==> src/rtl/eviction_write_buffer.sv <==
// Single-entry victim buffer between L2 and memory: holds one evicted line,
// serves read hits from it and drains it to memory when idle or displaced.
module eviction_write_buffer #(
  parameter int s_offset  = 5,
  parameter int s_line    = 8 * (2 ** s_offset),
  parameter int idle_wait = 4
) (
  input  logic              clk,
  input  logic              rst,
  input  logic              mem_read,
  input  logic              mem_write,
  input  logic [31:0]       mem_address,
  input  logic [s_line-1:0] mem_wdata256,
  output logic [s_line-1:0] mem_rdata256,
  output logic              mem_resp,
  output logic              pmem_read,
  output logic              pmem_write,
  output logic [31:0]       pmem_address,
  output logic [s_line-1:0] pmem_wdata,
  input  logic [s_line-1:0] pmem_rdata,
  input  logic              pmem_resp
);

  localparam int          TAG_W    = 32 - s_offset;
  localparam logic [3:0]  IDLE_MAX = 4'(idle_wait);

  typedef enum logic [2:0] {IDLE, HIT_RESP, WR_ACK, READ_MEM, DRAIN} state_t;

  state_t             state, next_state;
  logic               valid;
  logic [TAG_W-1:0]   tag;
  logic [s_line-1:0]  data;
  logic [3:0]         idle_cnt;
  logic [TAG_W-1:0]   req_tag;
  logic               tag_hit;
  logic               idle_no_req;
  logic               capture;
  logic               unused_addr_bits;

  assign req_tag          = mem_address[31:s_offset];
  assign tag_hit          = valid && (tag == req_tag);
  assign idle_no_req      = (state == IDLE) && !mem_read && !mem_write;
  assign capture          = (state == IDLE) && mem_write && !mem_read && !valid;
  assign unused_addr_bits = ^mem_address[s_offset-1:0];

  always_ff @(posedge clk or posedge rst) begin
    if (rst) state <= IDLE;
    else     state <= next_state;
  end

  // A read wins over a simultaneous write; a write into a full buffer first drains it.
  always_comb begin
    next_state = state;
    unique case (state)
      IDLE: begin
        if (mem_read)                             next_state = tag_hit ? HIT_RESP : READ_MEM;
        else if (mem_write)                       next_state = valid ? DRAIN : WR_ACK;
        else if (valid && idle_cnt == IDLE_MAX)   next_state = DRAIN;
      end
      HIT_RESP: next_state = IDLE;
      WR_ACK:   next_state = IDLE;
      READ_MEM: if (pmem_resp) next_state = IDLE;
      DRAIN:    if (pmem_resp) next_state = IDLE;
      default:  next_state = IDLE;
    endcase
  end

  always_comb begin
    mem_resp     = 1'b0;
    mem_rdata256 = '0;
    pmem_read    = 1'b0;
    pmem_write   = 1'b0;
    pmem_address = '0;
    pmem_wdata   = '0;
    unique case (state)
      HIT_RESP: begin
        mem_resp     = 1'b1;
        mem_rdata256 = data;
      end
      WR_ACK: mem_resp = 1'b1;
      READ_MEM: begin
        pmem_read    = 1'b1;
        pmem_address = {req_tag, {s_offset{1'b0}}};
        if (pmem_resp) begin
          mem_resp     = 1'b1;
          mem_rdata256 = pmem_rdata;
        end
      end
      DRAIN: begin
        pmem_write   = 1'b1;
        pmem_address = {tag, {s_offset{1'b0}}};
        pmem_wdata   = data;
      end
      default: ;
    endcase
  end

  always_ff @(posedge clk or posedge rst) begin
    if (rst) begin
      valid <= 1'b0;
      tag   <= '0;
      data  <= '0;
    end else if (capture) begin
      valid <= 1'b1;
      tag   <= req_tag;
      data  <= mem_wdata256;
    end else if (state == DRAIN && pmem_resp) begin
      valid <= 1'b0;
    end
  end

  // Counts quiet cycles with a buffered line; saturates so the drain condition holds.
  always_ff @(posedge clk or posedge rst) begin
    if (rst)                       idle_cnt <= '0;
    else if (idle_no_req && valid) idle_cnt <= (idle_cnt == IDLE_MAX) ? idle_cnt : idle_cnt + 4'd1;
    else                           idle_cnt <= '0;
  end

endmodule

==> config.mk <==
export PLATFORM = asap7
export DESIGN_NAME = eviction_write_buffer
export DESIGN_NICKNAME = d
export VERILOG_FILES = /design/src/rtl/eviction_write_buffer.sv
export SDC_FILE = /design/constraint.sdc
export NUM_CORES = 1
export LEC_CHECK = 0
export BUFFER_PORTS_ARGS = -buffer_cell BUFx4_ASAP7_75t_R
export CORE_AREA = 0.8 0.8 37 37.2
export CORNER = BC
export DETAILED_ROUTE_END_ITERATION = 10
export DIE_AREA = 0 0 37.8 38
export PLACE_DENSITY = 0.45
export SYNTH_ARGS = -nofsm -noshare
export SYNTH_HDL_FRONTEND = slang
export SYNTH_SLANG_ARGS = --single-unit
==> constraint.sdc <==
# times in ps, capacitances in fF
create_clock -name clk -period 1230 [get_ports clk]
set_input_delay 0 -clock clk [delete_from_list [all_inputs] [get_ports clk]]
set_output_delay 0 -clock clk [all_outputs]
set_load 0.5 [all_outputs]
Word-level counts from Yosys, hierarchy flattened
Index checks and enable logic that the tools add are counted.
{ "word_totals": {"latchBits": 0, "romBits": 0, "output_inout_bits": 547, "regBits": 291, "mem_bits_rw": 0, "elab_cells": 51, "memories": 0, "in_bits": 549} }
{ "op_classes": {"magnitude_cmp": 0, "n_bitwise": 0, "mul": 0, "shifts": 0, "n_reduce_logical": 17, "mux": 19, "addsub": 1, "eq_ne": 9, "div_mod_pow": 0} }
{ "op_table": {"columns": ["cell", "n"], "rows": [
  ["two-way mux 256 bit", 2],
  ["one-hot mux 256 bit (2 select lines)", 1],
  ["one-hot mux 32 bit (2 select lines)", 1],
  ["equality test 27 bit", 1],
  ["two-way mux 3 bit", 5],
  ["logical AND 1 bit", 9],
  ["two-way mux 4 bit", 2],
  ["equality test 3 x 2 -> 1 bit (second input constant)", 2],
  ["one-hot mux 3 bit (2 select lines)", 1],
  ["two-way mux 1 bit", 5],
  ["adder 4 x 1 -> 4 bit (second input constant)", 1],
  ["equality test 4 x 3 -> 1 bit (second input constant)", 1],
  ["!= test 4 x 3 -> 1 bit (second input constant)", 1],
  ["OR reduction 2 bit", 2],
  ["equality test 3 x 1 -> 1 bit (second input constant)", 1],
  ["equality test 3 bit (second input constant)", 1],
  ["zero test 1 bit", 3],
  ["zero test 3 bit", 1],
  ["two-way mux 2 bit", 1],
  ["!= test 2 x 1 -> 1 bit (second input constant)", 1],
  ["!= test 2 bit (second input constant)", 1],
  ["one-hot mux 1 bit (2 select lines)", 1],
  ["AND reduction 2 bit", 1],
  ["nonzero test 2 bit", 1]
]} }

Depth between registers and ports, before layout
Gate-level depths: netlist of the first run.
{ "depth": {"word_depth": 6, "mapped_depth": 8, "depth_no_buf": 5} }

Least setup slack after synthesis of the first run
No wires, ideal clock.
{ "synth_path": {"path_type": "register to register", "start": "reg state[1]", "end": "reg data[203]", "t_arrival_ps": 186.8, "path_slack_ps": 1028.6, "n_path_buf": 3, "path_stages_with_launch": 9, "setup_ps": 14.7, "path_cell_list": "DFFASRHQNx1 NAND2x1 OR2x2 OR3x1 BUFx6f BUFx12f BUFx12f NAND2x1 OA21x2"} }
{ "synth_between": {"elab_chain_cells": 4} }
{ "synth_lines": {"columns": ["item", "line", "rtl"], "rows": [
  ["start, declared", "29", "state_t state, next_state;"],
  ["start signal, assigned", "48", "else state <= next_state;"],
  ["zero test 3 bit", "43", "assign capture = (state == IDLE) && mem_write && !mem_read && !valid;"],
  ["logical AND 1 bit (3 in a row)", "43", null],
  ["end signal, assigned", "106", "data <= mem_wdata256;"],
  ["end, declared", "32", "logic [s_line-1:0] data;"]
]} }
Every way passes these cells.
A chain may end at the register's enable or synchronous reset.

Final worst setup path of the first run
{ "layout_path": {"start": "reg state[1]", "end": "reg data[151]"} }
Same word-level chain as after synthesis.

==> results.sh, run 1 <==
export IMPL_via_per_inst=6.18
export IMPL_cts_htree_levels=1
export IMPL_numPortBuffers=1085
export IMPL_overflow=0
export IMPL_grt_pass1_vias=25600
export IMPL_seq_area_frac_synth_pct=42.5
export IMPL_layout_nets=5215
export IMPL_fp_dieW_um=37.8
export IMPL_drv_cap=0
export IMPL_cts_buffers=20
export IMPL_syn_area_sq_um=260
export IMPL_clkSinkCount=291
export IMPL_max_freq_ghz=1.83
export IMPL_critPathArrivalTime_ps=600
export IMPL_insertion_delay_ps=74
export IMPL_clk_transition_reported_paths_ps=14
export IMPL_skew_ps=9.29
export IMPL_m2_length_mm=4.48
export IMPL_crit_chain="NAND2x1 -> OR2x2 -> OR3x4 -> BUFx6f -> BUFx6f -> NAND2x1 -> OA21x2 -> BUFx2"
export IMPL_p_sw_w=0.000950
export IMPL_vias=31000
export IMPL_tns_ps=0
export IMPL_cp_num_buf_inv=3
export IMPL_fin_cells=5012
export IMPL_placedCellCount=3498
export IMPL_gp_congestion=0.627
export IMPL_pwr_share_seq_pct=27.7
export IMPL_utilization_pct=37.7
export IMPL_critPathMaxFanout=124
export IMPL_ys_ff_latch=291
export IMPL_antenna_cells=0
export IMPL_wl_per_cell_um=2.39
export IMPL_drt_pass1_iterations=4
export IMPL_ctsHoldBuffers=709
export IMPL_syn_inst=1950
export IMPL_crit_path_start_kind="flip-flop"
export IMPL_cp_top_family="simple AND/OR/NAND/NOR gates"
export IMPL_core_sq_mm=0.00131
export IMPL_power_frac_clock_pct=10.1
export IMPL_startpoint="state[1]"
export IMPL_die_h_um=38
export IMPL_cpMaxStageDelayCell="BUFx6f"
export IMPL_synth_area_per_cell_sq_um=0.133
export IMPL_setup_viol=0
export IMPL_drtAntennaViolNets=0
export IMPL_r2r_start="state[1]"
export IMPL_finalHoldViolCount=0
export IMPL_dieArea_sq_mm=0.00144
export IMPL_grt_total_usage_pct=9.27
export IMPL_yosys_warnings=1
export IMPL_grt_max_degree=125
export IMPL_p_int_w=0.00199
export IMPL_drive_above_1_share_pct=68.3
export IMPL_status="finished, final reports clean"
export IMPL_cts_setup_buffers=0
export IMPL_ioPinCount=1096
export IMPL_path_class="reg2reg"
export IMPL_dp_hpwl_mm=8.89
export IMPL_clk_path_buf_depth=3
export IMPL_finalCritPeriodShare_pct=44.4
export IMPL_critPathRequiredTime_ps=1283
export IMPL_synth_cell_types=28
export IMPL_leakagePower_nw=299
export IMPL_clockRootBuffer="BUFx8"
export IMPL_rsz0062_at_grt="no"
export IMPL_max_stage_delay_ps=68
export IMPL_power_density_mw_per_mm2=5970
export IMPL_wl_m3_mm=5.42
export IMPL_relSlewSlack_pct=2.34
export IMPL_cts_tree="built"
export IMPL_final_cell_mix="BUFx2 (1486), BUFx4 (1085), NAND2x1 (293)"
export IMPL_drc=0
export IMPL_wl_mm=12.0
export IMPL_initialDrtViolationCount=690
export IMPL_wl_m4_mm=1.26
export IMPL_drv_slew=0
export IMPL_ir_drop_v=0.00166
export IMPL_post_cts_resized=0
export IMPL_worstMarginPinSlew_ps=313
export IMPL_initial_core_util_pct=19.8
export IMPL_fin_crit_ps=547
export IMPL_switching_share_pct=32.3
export IMPL_holdCritStartpoint="mem_wdata256[81]"
export IMPL_ys_flop_type="DFFASRHQNx1"
export IMPL_syn2layout_area_growth_pct=89.8
export IMPL_crit_path_end_kind="flip-flop"
export IMPL_combPwrFrac_pct=62.1
export IMPL_grt_first_pass_wirelength_mm=16.3
export IMPL_r2r_slack_ps=683
export IMPL_row_count=134
export IMPL_final_common_cell="BUFx2"
export IMPL_hold_ws_ps=3.83
export IMPL_async_flop_share_pct=100
export IMPL_hp_class="in2reg"
per-layer routing:
metal	GRT usage (%)	share of wire, %
M5	4.47	6.8
M3	16.7	45
M6	0	0
M7	0	0
M2	20.6	37
M4	4.20	11
cells by family (layout without fill, tap and decap cells):
group           Yosys count  after routing  share of synthesized area, %
buf+inv                 479           2911                          12.1
flops                   291            291                          42.5
xor+xnor                 17             17                          1.05
other cells               2            296                        0.0337
compound gates          586            586                          24.9
simple gates            575            575                          19.4
per-stage QoR:
stage          worst slack, ps  instance area (sq um)  power (W)
3_3_place_gp               802                    377    0.00234
5_1_grt                    690                    493    0.00306
3_5_place_dp               796                    377    0.00234
4_1_cts                    770                    436    0.00285
2_1_floorplan              675                    273    0.00171
6_report                   683                    493    0.00294
worst paths after layout:
check	to	depth (start not counted)
hold reg to reg	idle_cnt[2]	2
setup reg to reg	data[151]	8
setup / recovery	data[151]	8
hold / removal	data[81]	7
max in group asynchronous	data[229]	9
min in group asynchronous	data[28]	7
worst reg2reg max path: stages (launching register included):
cell and delay [ps]:
DFFASRHQNx1 55, NAND2x1 20, OR2x2 27, OR3x4 65, BUFx6f 81, BUFx6f 154
NAND2x1 91, OA21x2 20, BUFx2 14
Yosys cell counts, types with 6 or more instances:
cell type | instances | area [sq um]
AND2x2 | 258 | 22.6
AND3x1 | 6 | 0.525
AND4x1 | 7 | 0.714
AO22x1 | 27 | 3.54
AO32x1 | 257 | 30.0
BUFx12f | 22 | 5.77
BUFx2 | 128 | 9.33
BUFx3 | 30 | 2.62
BUFx6f | 7 | 1.02
DFFASRHQNx1 | 291 | 110
INVx1 | 292 | 12.8
NAND2x1 | 293 | 25.6
OA21x2 | 285 | 29.1
XOR2x2 | 16 | 2.57
layout make-up:
cell class | instances | area [sq um]
Inverter | 292 | 12.8
Timing Repair Buffer | 2587 | 221
Clock inverter | 5 | 0.904
Tie cell | 296 | 12.9
Sequential cell | 291 | 110
Clock buffer | 27 | 6.84
Multi-Input combinational cell | 1178 | 118
Fill cell | 7019 | 816
Tap cell | 336 | 9.80
sequential cells by signal, indices dropped and copies added, names as in the netlist:
signal,count
data,256
idle_cnt,4
state,3
tag,27
valid,1
power groups by stage:
stage | logic, W | registers (W) | clock network [W]
after floorplan | 0.000892 | 0.000814 | 0
after global placement | 0.00152 | 0.000828 | 0
after detailed placement | 0.00152 | 0.000824 | 0
after CTS | 0.00173 | 0.000818 | 0.000307
after global routing | 0.00191 | 0.000831 | 0.000316
final | 0.00183 | 0.000817 | 0.000298
Note: power is estimated with default switching activity, not from simulation.
==> run 2: changes to the inputs <==
==> config.mk (replaced) <==
export PLATFORM = asap7
export DESIGN_NAME = eviction_write_buffer
export DESIGN_NICKNAME = d
export VERILOG_FILES = /design/src/rtl/eviction_write_buffer.sv
export SDC_FILE = /design/constraint.sdc
export NUM_CORES = 1
export LEC_CHECK = 0
export ABC_AREA = 1
export BUFFER_PORTS_ARGS = -buffer_cell BUFx4_ASAP7_75t_R
export CORE_AREA = 0.8 0.8 36.8 37
export CORNER = BC
export DETAILED_ROUTE_END_ITERATION = 10
export DIE_AREA = 0 0 37.6 37.8
export PLACE_DENSITY = 0.46
export SYNTH_ARGS = -nofsm -noshare
export SYNTH_HDL_FRONTEND = slang
export SYNTH_SLANG_ARGS = --single-unit
==> constraint.sdc (replaced) <==
# times in ps, capacitances in fF
create_clock -name clk -period 480 [get_ports clk]
set_input_delay 0 -clock clk [delete_from_list [all_inputs] [get_ports clk]]
set_output_delay 0 -clock clk [all_outputs]
set_load 0.5 [all_outputs]
==> run 2 against run 1 <==
Net effect: die area decreased by 1.1%; clock power increased to 2.6 times the previous value; setup slack got worse by 540 ps; register-to-register slack got worse by 490 ps; combinational power increased by 130%; core utilization increased by 0.47 points; non-clock buffer count increased by 60; critical endpoint is now mem_rdata256[212]; largest power group unchanged.
==> results.sh, run 2 <==
export IMPL_cts_tree="built"
export IMPL_cts_setup_buffers=0
export IMPL_cp_top_family="simple AND/OR/NAND/NOR gates"
export IMPL_ys_flop_type="DFFASRHQNx1"
export IMPL_yosysMostFrequentCell="NOR2x1"
export IMPL_yosysTopAreaCell="DFFASRHQNx1"
export IMPL_m2_length_mm=4.30
export IMPL_vias=32500
export IMPL_crit_chain="NOR2x1 -> AND2x4 -> BUFx6f -> AO32x1 -> BUFx4"
export IMPL_drc=0
export IMPL_syn_area_sq_um=256
export IMPL_drtAntennaViolNets=0
export IMPL_wl_m4_mm=1.47
export IMPL_worstHoldPathCells=7
export IMPL_wl_mm=12.0
export IMPL_max_freq_ghz=2.95
export IMPL_worstMarginPinSlew_ps=247
export IMPL_drive_above_1_share_pct=56.7
export IMPL_clk_path_buf_depth=3
export IMPL_synth_common_cells="NOR2x1 (305), INVx1 (295), DFFASRHQNx1 (291), AO21x1 (284), AO32x1 (283)"
export IMPL_ys_ff_latch=291
export IMPL_antenna_cells=0
export IMPL_top_register="data"
export IMPL_clockRootBuffer="BUFx8"
export IMPL_critPathArrivalTime_ps=339
export IMPL_relSlewSlack_pct=22.8
export IMPL_top_regs="data (256), tag (27), idle_cnt (4)"
export IMPL_cts_htree_levels=1
export IMPL_initial_core_util_pct=19.7
export IMPL_fillers=6944
export IMPL_tns_ps=0
export IMPL_syn2layout_area_growth_pct=94.0
export IMPL_leakagePower_nw=283
export IMPL_drt_pass1_iterations=4
export IMPL_rsz0062_at_grt="no"
export IMPL_grt_pass1_vias=26900
export IMPL_path_class="reg2out"
export IMPL_dp_hpwl_mm=8.84
export IMPL_dieArea_sq_mm=0.00142
export IMPL_status="finished, final reports clean"
export IMPL_finalHoldViolCount=0
export IMPL_holdCritStartpoint="mem_wdata256[230]"
export IMPL_core_sq_mm=0.00130
export IMPL_stdcell_area_sq_um=496
export IMPL_gp_congestion=0.608
export IMPL_clkSinkCount=291
export IMPL_fin_crit_ps=339
export IMPL_cp_num_buf_inv=2
export IMPL_grt_max_degree=107
export IMPL_seq_area_frac_synth_pct=43.1
export IMPL_yosys_warnings=1
export IMPL_drv_slew=0
export IMPL_wl_m3_mm=5.59
export IMPL_syn_inst=2013
export IMPL_synthTopCellsByArea="DFFASRHQNx1 (43%), AO32x1 (13%), NOR2x1 (10%), AO21x1 (9.7%), AND3x1 (9.0%)"
export IMPL_dpl_cell_area_sq_um=379
export IMPL_die_h_um=37.8
export IMPL_grt_first_pass_wirelength_mm=16.4
export IMPL_r2r_end="data[121]"
export IMPL_power_density_mw_per_mm2=14100
export IMPL_drv_cap=0
export IMPL_hp_class="in2reg"
export IMPL_synth_area_per_cell_sq_um=0.127
export IMPL_crit_path_end_kind="primary output"
export IMPL_hold_end="data[230]"
export IMPL_grt_total_usage_pct=9.34
export IMPL_overflow=0
export IMPL_crit_path_start_kind="flip-flop"
export IMPL_yosys_area_top_type_share_pct=43.1
export IMPL_finalCritPeriodShare_pct=70.7
export IMPL_critPathMaxFanout=64
export IMPL_via_per_inst=6.36
export IMPL_numPortBuffers=1085
export IMPL_skew_ps=8.18
export IMPL_async_flop_share_pct=100
export IMPL_clk_transition_reported_paths_ps=14
export IMPL_synth_cell_types=29
export IMPL_layout_nets=5308
export IMPL_critPathRequiredTime_ps=480
export IMPL_insertion_delay_ps=73
export IMPL_cpMaxStageDelayCell="DFFASRHQNx1"
export IMPL_ir_drop_v=0.00737
export IMPL_largest_reg_flops=256
export IMPL_r2r_slack_ps=190
export IMPL_max_stage_delay_ps=57
export IMPL_cts_buffers=19
export IMPL_final_common_cell="BUFx2"
export IMPL_final_cell_mix="BUFx2 (1506), BUFx4 (1085), NOR2x1 (305)"
export IMPL_reg2reg_depth=7
export IMPL_ioPinCount=1096
export IMPL_fp_dieW_um=37.6
export IMPL_r2r_start="state[2]"
export IMPL_setup_viol=0
export IMPL_wl_per_cell_um=2.35
export IMPL_initialDrtViolationCount=761
export IMPL_row_count=134
-- run 2: cell types whose count changed after synthesis, moves of 9 or more --
cell and delta:
AND2x2 -251, AND3x1 +257, AO21x1 +281, AO22x1 -27
AO32x1 +26, BUFx12f -22, BUFx2 +59, BUFx3 -13
BUFx4f +11, NAND2x1 -261, NOR2x1 +303, OA21x2 -282
XOR2x2 -9
-- run 2: worst max path at each step --
stage	slack (ps)	startpoint	cells past startpoint	to
after global routing	132	state[0]	5	mem_rdata256[116]
after CTS	141	state[0]	5	mem_rdata256[116]
after detailed placement	208	state[2]	6	data[150]
after floorplan	206	rst	1	data[0]
after global placement	211	state[2]	6	data[137]
final	141	state[0]	5	mem_rdata256[212]
-- run 2: final cells by class --
type                    count  area [sq um]  area share, %
clock buffers              29          7.07           1.43
clock inverters             4         0.437         0.0882
inverters                 295          13.0           2.62
multi-input cells        1209           116           23.4
flip-flops and latches    291           110           22.2
well taps                 336          9.80           1.97
tie cells                 296          12.9           2.61
repair buffers           2647           226           45.6
-- run 2: worst min-delay path, cell delays in order --
cell and delay, ps:
BUFx2 11, BUFx2 12, BUFx2 12, BUFx4 17, BUFx2 12, AO21x1 14
BUFx2 12
-- run 2: cell families after synthesis --
group	count (synthesis)	synth area share [%]
flops	291	43.1
buf+inv	511	11.5
simple gates	614	21.2
xor+xnor	10	0.627
other cells	2	0.0342
compound gates	585	23.5
-- run 2: repair_timing --
item                                   4_1_cts  5_1_grt
gates resized for setup                      0        0
hold buffers                               723      779
endpoints found under the hold margin      382      382
-- run 2: layer usage --
metal | vias to the layer above | GRT usage (%) | part of all wire (%)
M1 | 12200 | - | -
M2 | 17300 | 20.7 | 36
M3 | 2378 | 17.7 | 47
M4 | 661 | 4.20 | 12
M5 | 2 | 3.44 | 5.3
M6 | 2 | 0 | 0
M7 | - | 0 | 0.0083
-- run 2: through the flow --
stage | total power (W) | util, % | setup WS (ps) | instances | hold WS, ps
final | 0.00701 | 38.1 | 141 | 5107 | 3.30
after global routing | 0.00726 | 38.1 | 132 | 5107 | -0.287
after CTS | 0.00678 | 33.8 | 141 | 4328 | -60.8
after detailed placement | 0.00545 | 29.1 | 208 | 3572 | 20.4
after global placement | 0.00545 | 29.1 | 211 | 3572 | 20.3
after floorplan | 0.00416 | - | 206 | 2307 | 2.83
-- run 2: power by group --
group / internal (W) / leakage [nW] / switching [W] / total (W)
combinational: 0.00242 / 242 / 0.00183 / 0.00425
clock: 0.000415 / 7.24 / 0.000360 / 0.000775
sequential: 0.00159 / 33.7 / 0.000393 / 0.00198
==> run 3: changes to the inputs <==
==> constraint.sdc (replaced) <==
# times in ps, capacitances in fF
create_clock -name clk -period 286 [get_ports clk]
set_input_delay 0 -clock clk [delete_from_list [all_inputs] [get_ports clk]]
set_output_delay 0 -clock clk [all_outputs]
set_load 0.5 [all_outputs]
==> run 3 against run 2 <==
Net effect: global-route usage increased by 0.075 points; register-to-register slack worse by 180 ps; setup slack lost 140 ps; clock power rose by 64%; critical path depth unchanged; non-clock buffer count increased by 10; final cell count is 0.16% higher; critical path type unchanged; largest power group unchanged.
==> results.sh, run 3 (same netlist as run 2, synthesis figures left out) <==
export IMPL_ir_drop_v=0.00938
export IMPL_hp_class="in2reg"
export IMPL_wl_per_cell_um=2.39
export IMPL_clk_transition_reported_paths_ps=17
export IMPL_drv_slew=0
export IMPL_layout_nets=5320
export IMPL_leakagePower_nw=289
export IMPL_insertion_delay_ps=72
export IMPL_drt_pass1_iterations=4
export IMPL_setup_viol=0
export IMPL_grt_first_pass_wirelength_mm=16.6
export IMPL_cts_htree_levels=1
export IMPL_placedCellCount=3596
export IMPL_fin_cells=5115
export IMPL_fp_dieW_um=37.6
export IMPL_initial_core_util_pct=19.7
export IMPL_drv_cap=0
export IMPL_p_total_w=0.0120
export IMPL_utilization_pct=38.5
export IMPL_top_regs="data (256), tag (27), idle_cnt (4)"
export IMPL_top_register="data"
export IMPL_status="finished, final reports clean"
export IMPL_drtAntennaViolNets=0
export IMPL_wl_mm=12.2
export IMPL_cp_num_buf_inv=2
export IMPL_max_freq_ghz=3.51
export IMPL_numPortBuffers=1085
export IMPL_cpMaxStageDelayCell="DFFASRHQNx1"
export IMPL_crit_path_start_kind="flip-flop"
export IMPL_fin_crit_ps=285
export IMPL_vias=32600
export IMPL_core_sq_mm=0.00130
export IMPL_grt_max_degree=80
export IMPL_final_common_cell="BUFx2"
export IMPL_crit_path_end_kind="primary output"
export IMPL_syn2layout_area_growth_pct=95.7
export IMPL_critPathMaxFanout=43
export IMPL_cts_buffers=19
export IMPL_clockRootBuffer="BUFx8"
export IMPL_skew_ps=6.62
export IMPL_final_cell_mix="BUFx2 (1464), BUFx4 (1085), NOR2x1 (304)"
export IMPL_critPathRequiredTime_ps=286
export IMPL_r2r_slack_ps=15
export IMPL_finalCritPeriodShare_pct=99.6
export IMPL_drc=0
export IMPL_via_per_inst=6.37
export IMPL_relSlewSlack_pct=22.9
export IMPL_antenna_cells=0
export IMPL_grt_pass1_vias=27300
export IMPL_row_count=134
export IMPL_clk_path_buf_depth=3
export IMPL_clkSinkCount=291
export IMPL_crit_chain="NOR2x1 -> AND2x6 -> BUFx6f -> AO32x1 -> BUFx4"
export IMPL_path_class="reg2out"
export IMPL_drive_above_1_share_pct=56.9
export IMPL_critPathArrivalTime_ps=285
export IMPL_dieArea_sq_mm=0.00142
export IMPL_ioPinCount=1096
export IMPL_finalHoldViolCount=0
export IMPL_worstMarginPinSlew_ps=247
export IMPL_gp_congestion=0.599
export IMPL_dp_hpwl_mm=8.97
export IMPL_power_density_mw_per_mm2=23900
export IMPL_largest_reg_flops=256
export IMPL_grt_total_usage_pct=9.41
export IMPL_die_h_um=37.8
export IMPL_initialDrtViolationCount=821
export IMPL_rsz0062_at_grt="yes"
export IMPL_cts_tree="built"
export IMPL_max_stage_delay_ps=55
export IMPL_overflow=0
export IMPL_cp_top_family="flip-flops"
[run 3: final timing paths]
kind / start / endpoint / cells past startpoint
worst max-delay path: state[1] / mem_rdata256[170] / 5
worst max register to register: state[1] / data[183] / 9
worst min register to register: idle_cnt[0] / idle_cnt[0] / 1
worst min-delay path: mem_wdata256[61] / data[61] / 7
max in group asynchronous: rst / data[215] / 7
min in group asynchronous: rst / data[135] / 7
[run 3: worst reg2reg max path: stages, from the launching register on]
cell and delay, ps:
DFFASRHQNx1 56, BUFx3 23, AND3x4 23, NAND2x2 12
NOR2x2 11, BUFx6f 16, BUFx24 41, NOR2x1 46
AO21x1 14, BUFx2 13
[run 3: report_power, final]
group	leakage [nW]	internal [W]	switching, W
Sequential	33.7	0.00266	0.000658
Clock	7.08	0.000683	0.000588
Combinational	248	0.00423	0.00315
Total	289	0.00757	0.00440
[run 3: cell type report]
class	count	area, sq um
clock buffers	25	6.84
clock inverters	4	0.379
fillers	6886	801
inverters	295	13.0
multi-input cells	1211	116
flip-flops and latches	291	110
well taps	336	9.80
tie cells	296	12.9
repair buffers	2657	231
[run 3: routing by layer]
metal | share of wire (%) | GRT usage, % | wire length [um] | vias to the layer above
M7 | 0.0082 | 0 | 1 | -
M4 | 12 | 4.39 | 1510 | 634
M5 | 5.2 | 3.76 | 633 | 2
M1 | - | - | - | 12200
M3 | 47 | 17.6 | 5730 | 2377
M6 | 0 | 0 | 0 | 2
M2 | 36 | 20.7 | 4370 | 17400
[run 3: through the flow]
step	area (sq um)	hold WS (ps)	setup slack (ps)	setup TNS (ps)
global route	500	-1.03	-12.2	-554
CTS	443	-61.4	-4.61	-54.5
finish	500	3.68	1.19	0
global placement	382	20.3	54.0	0
floorplan	269	2.83	12.2	0
detailed placement	382	20.5	55.9	0
[run 3: timing repair]
action,CTS,global route
setup buffers,5,13
pin swaps,2,1
resized for setup,4,31
cloned,1,7
setup endpoints to repair,204,269
hold buffers,729,735
hold endpoints to repair,466,351
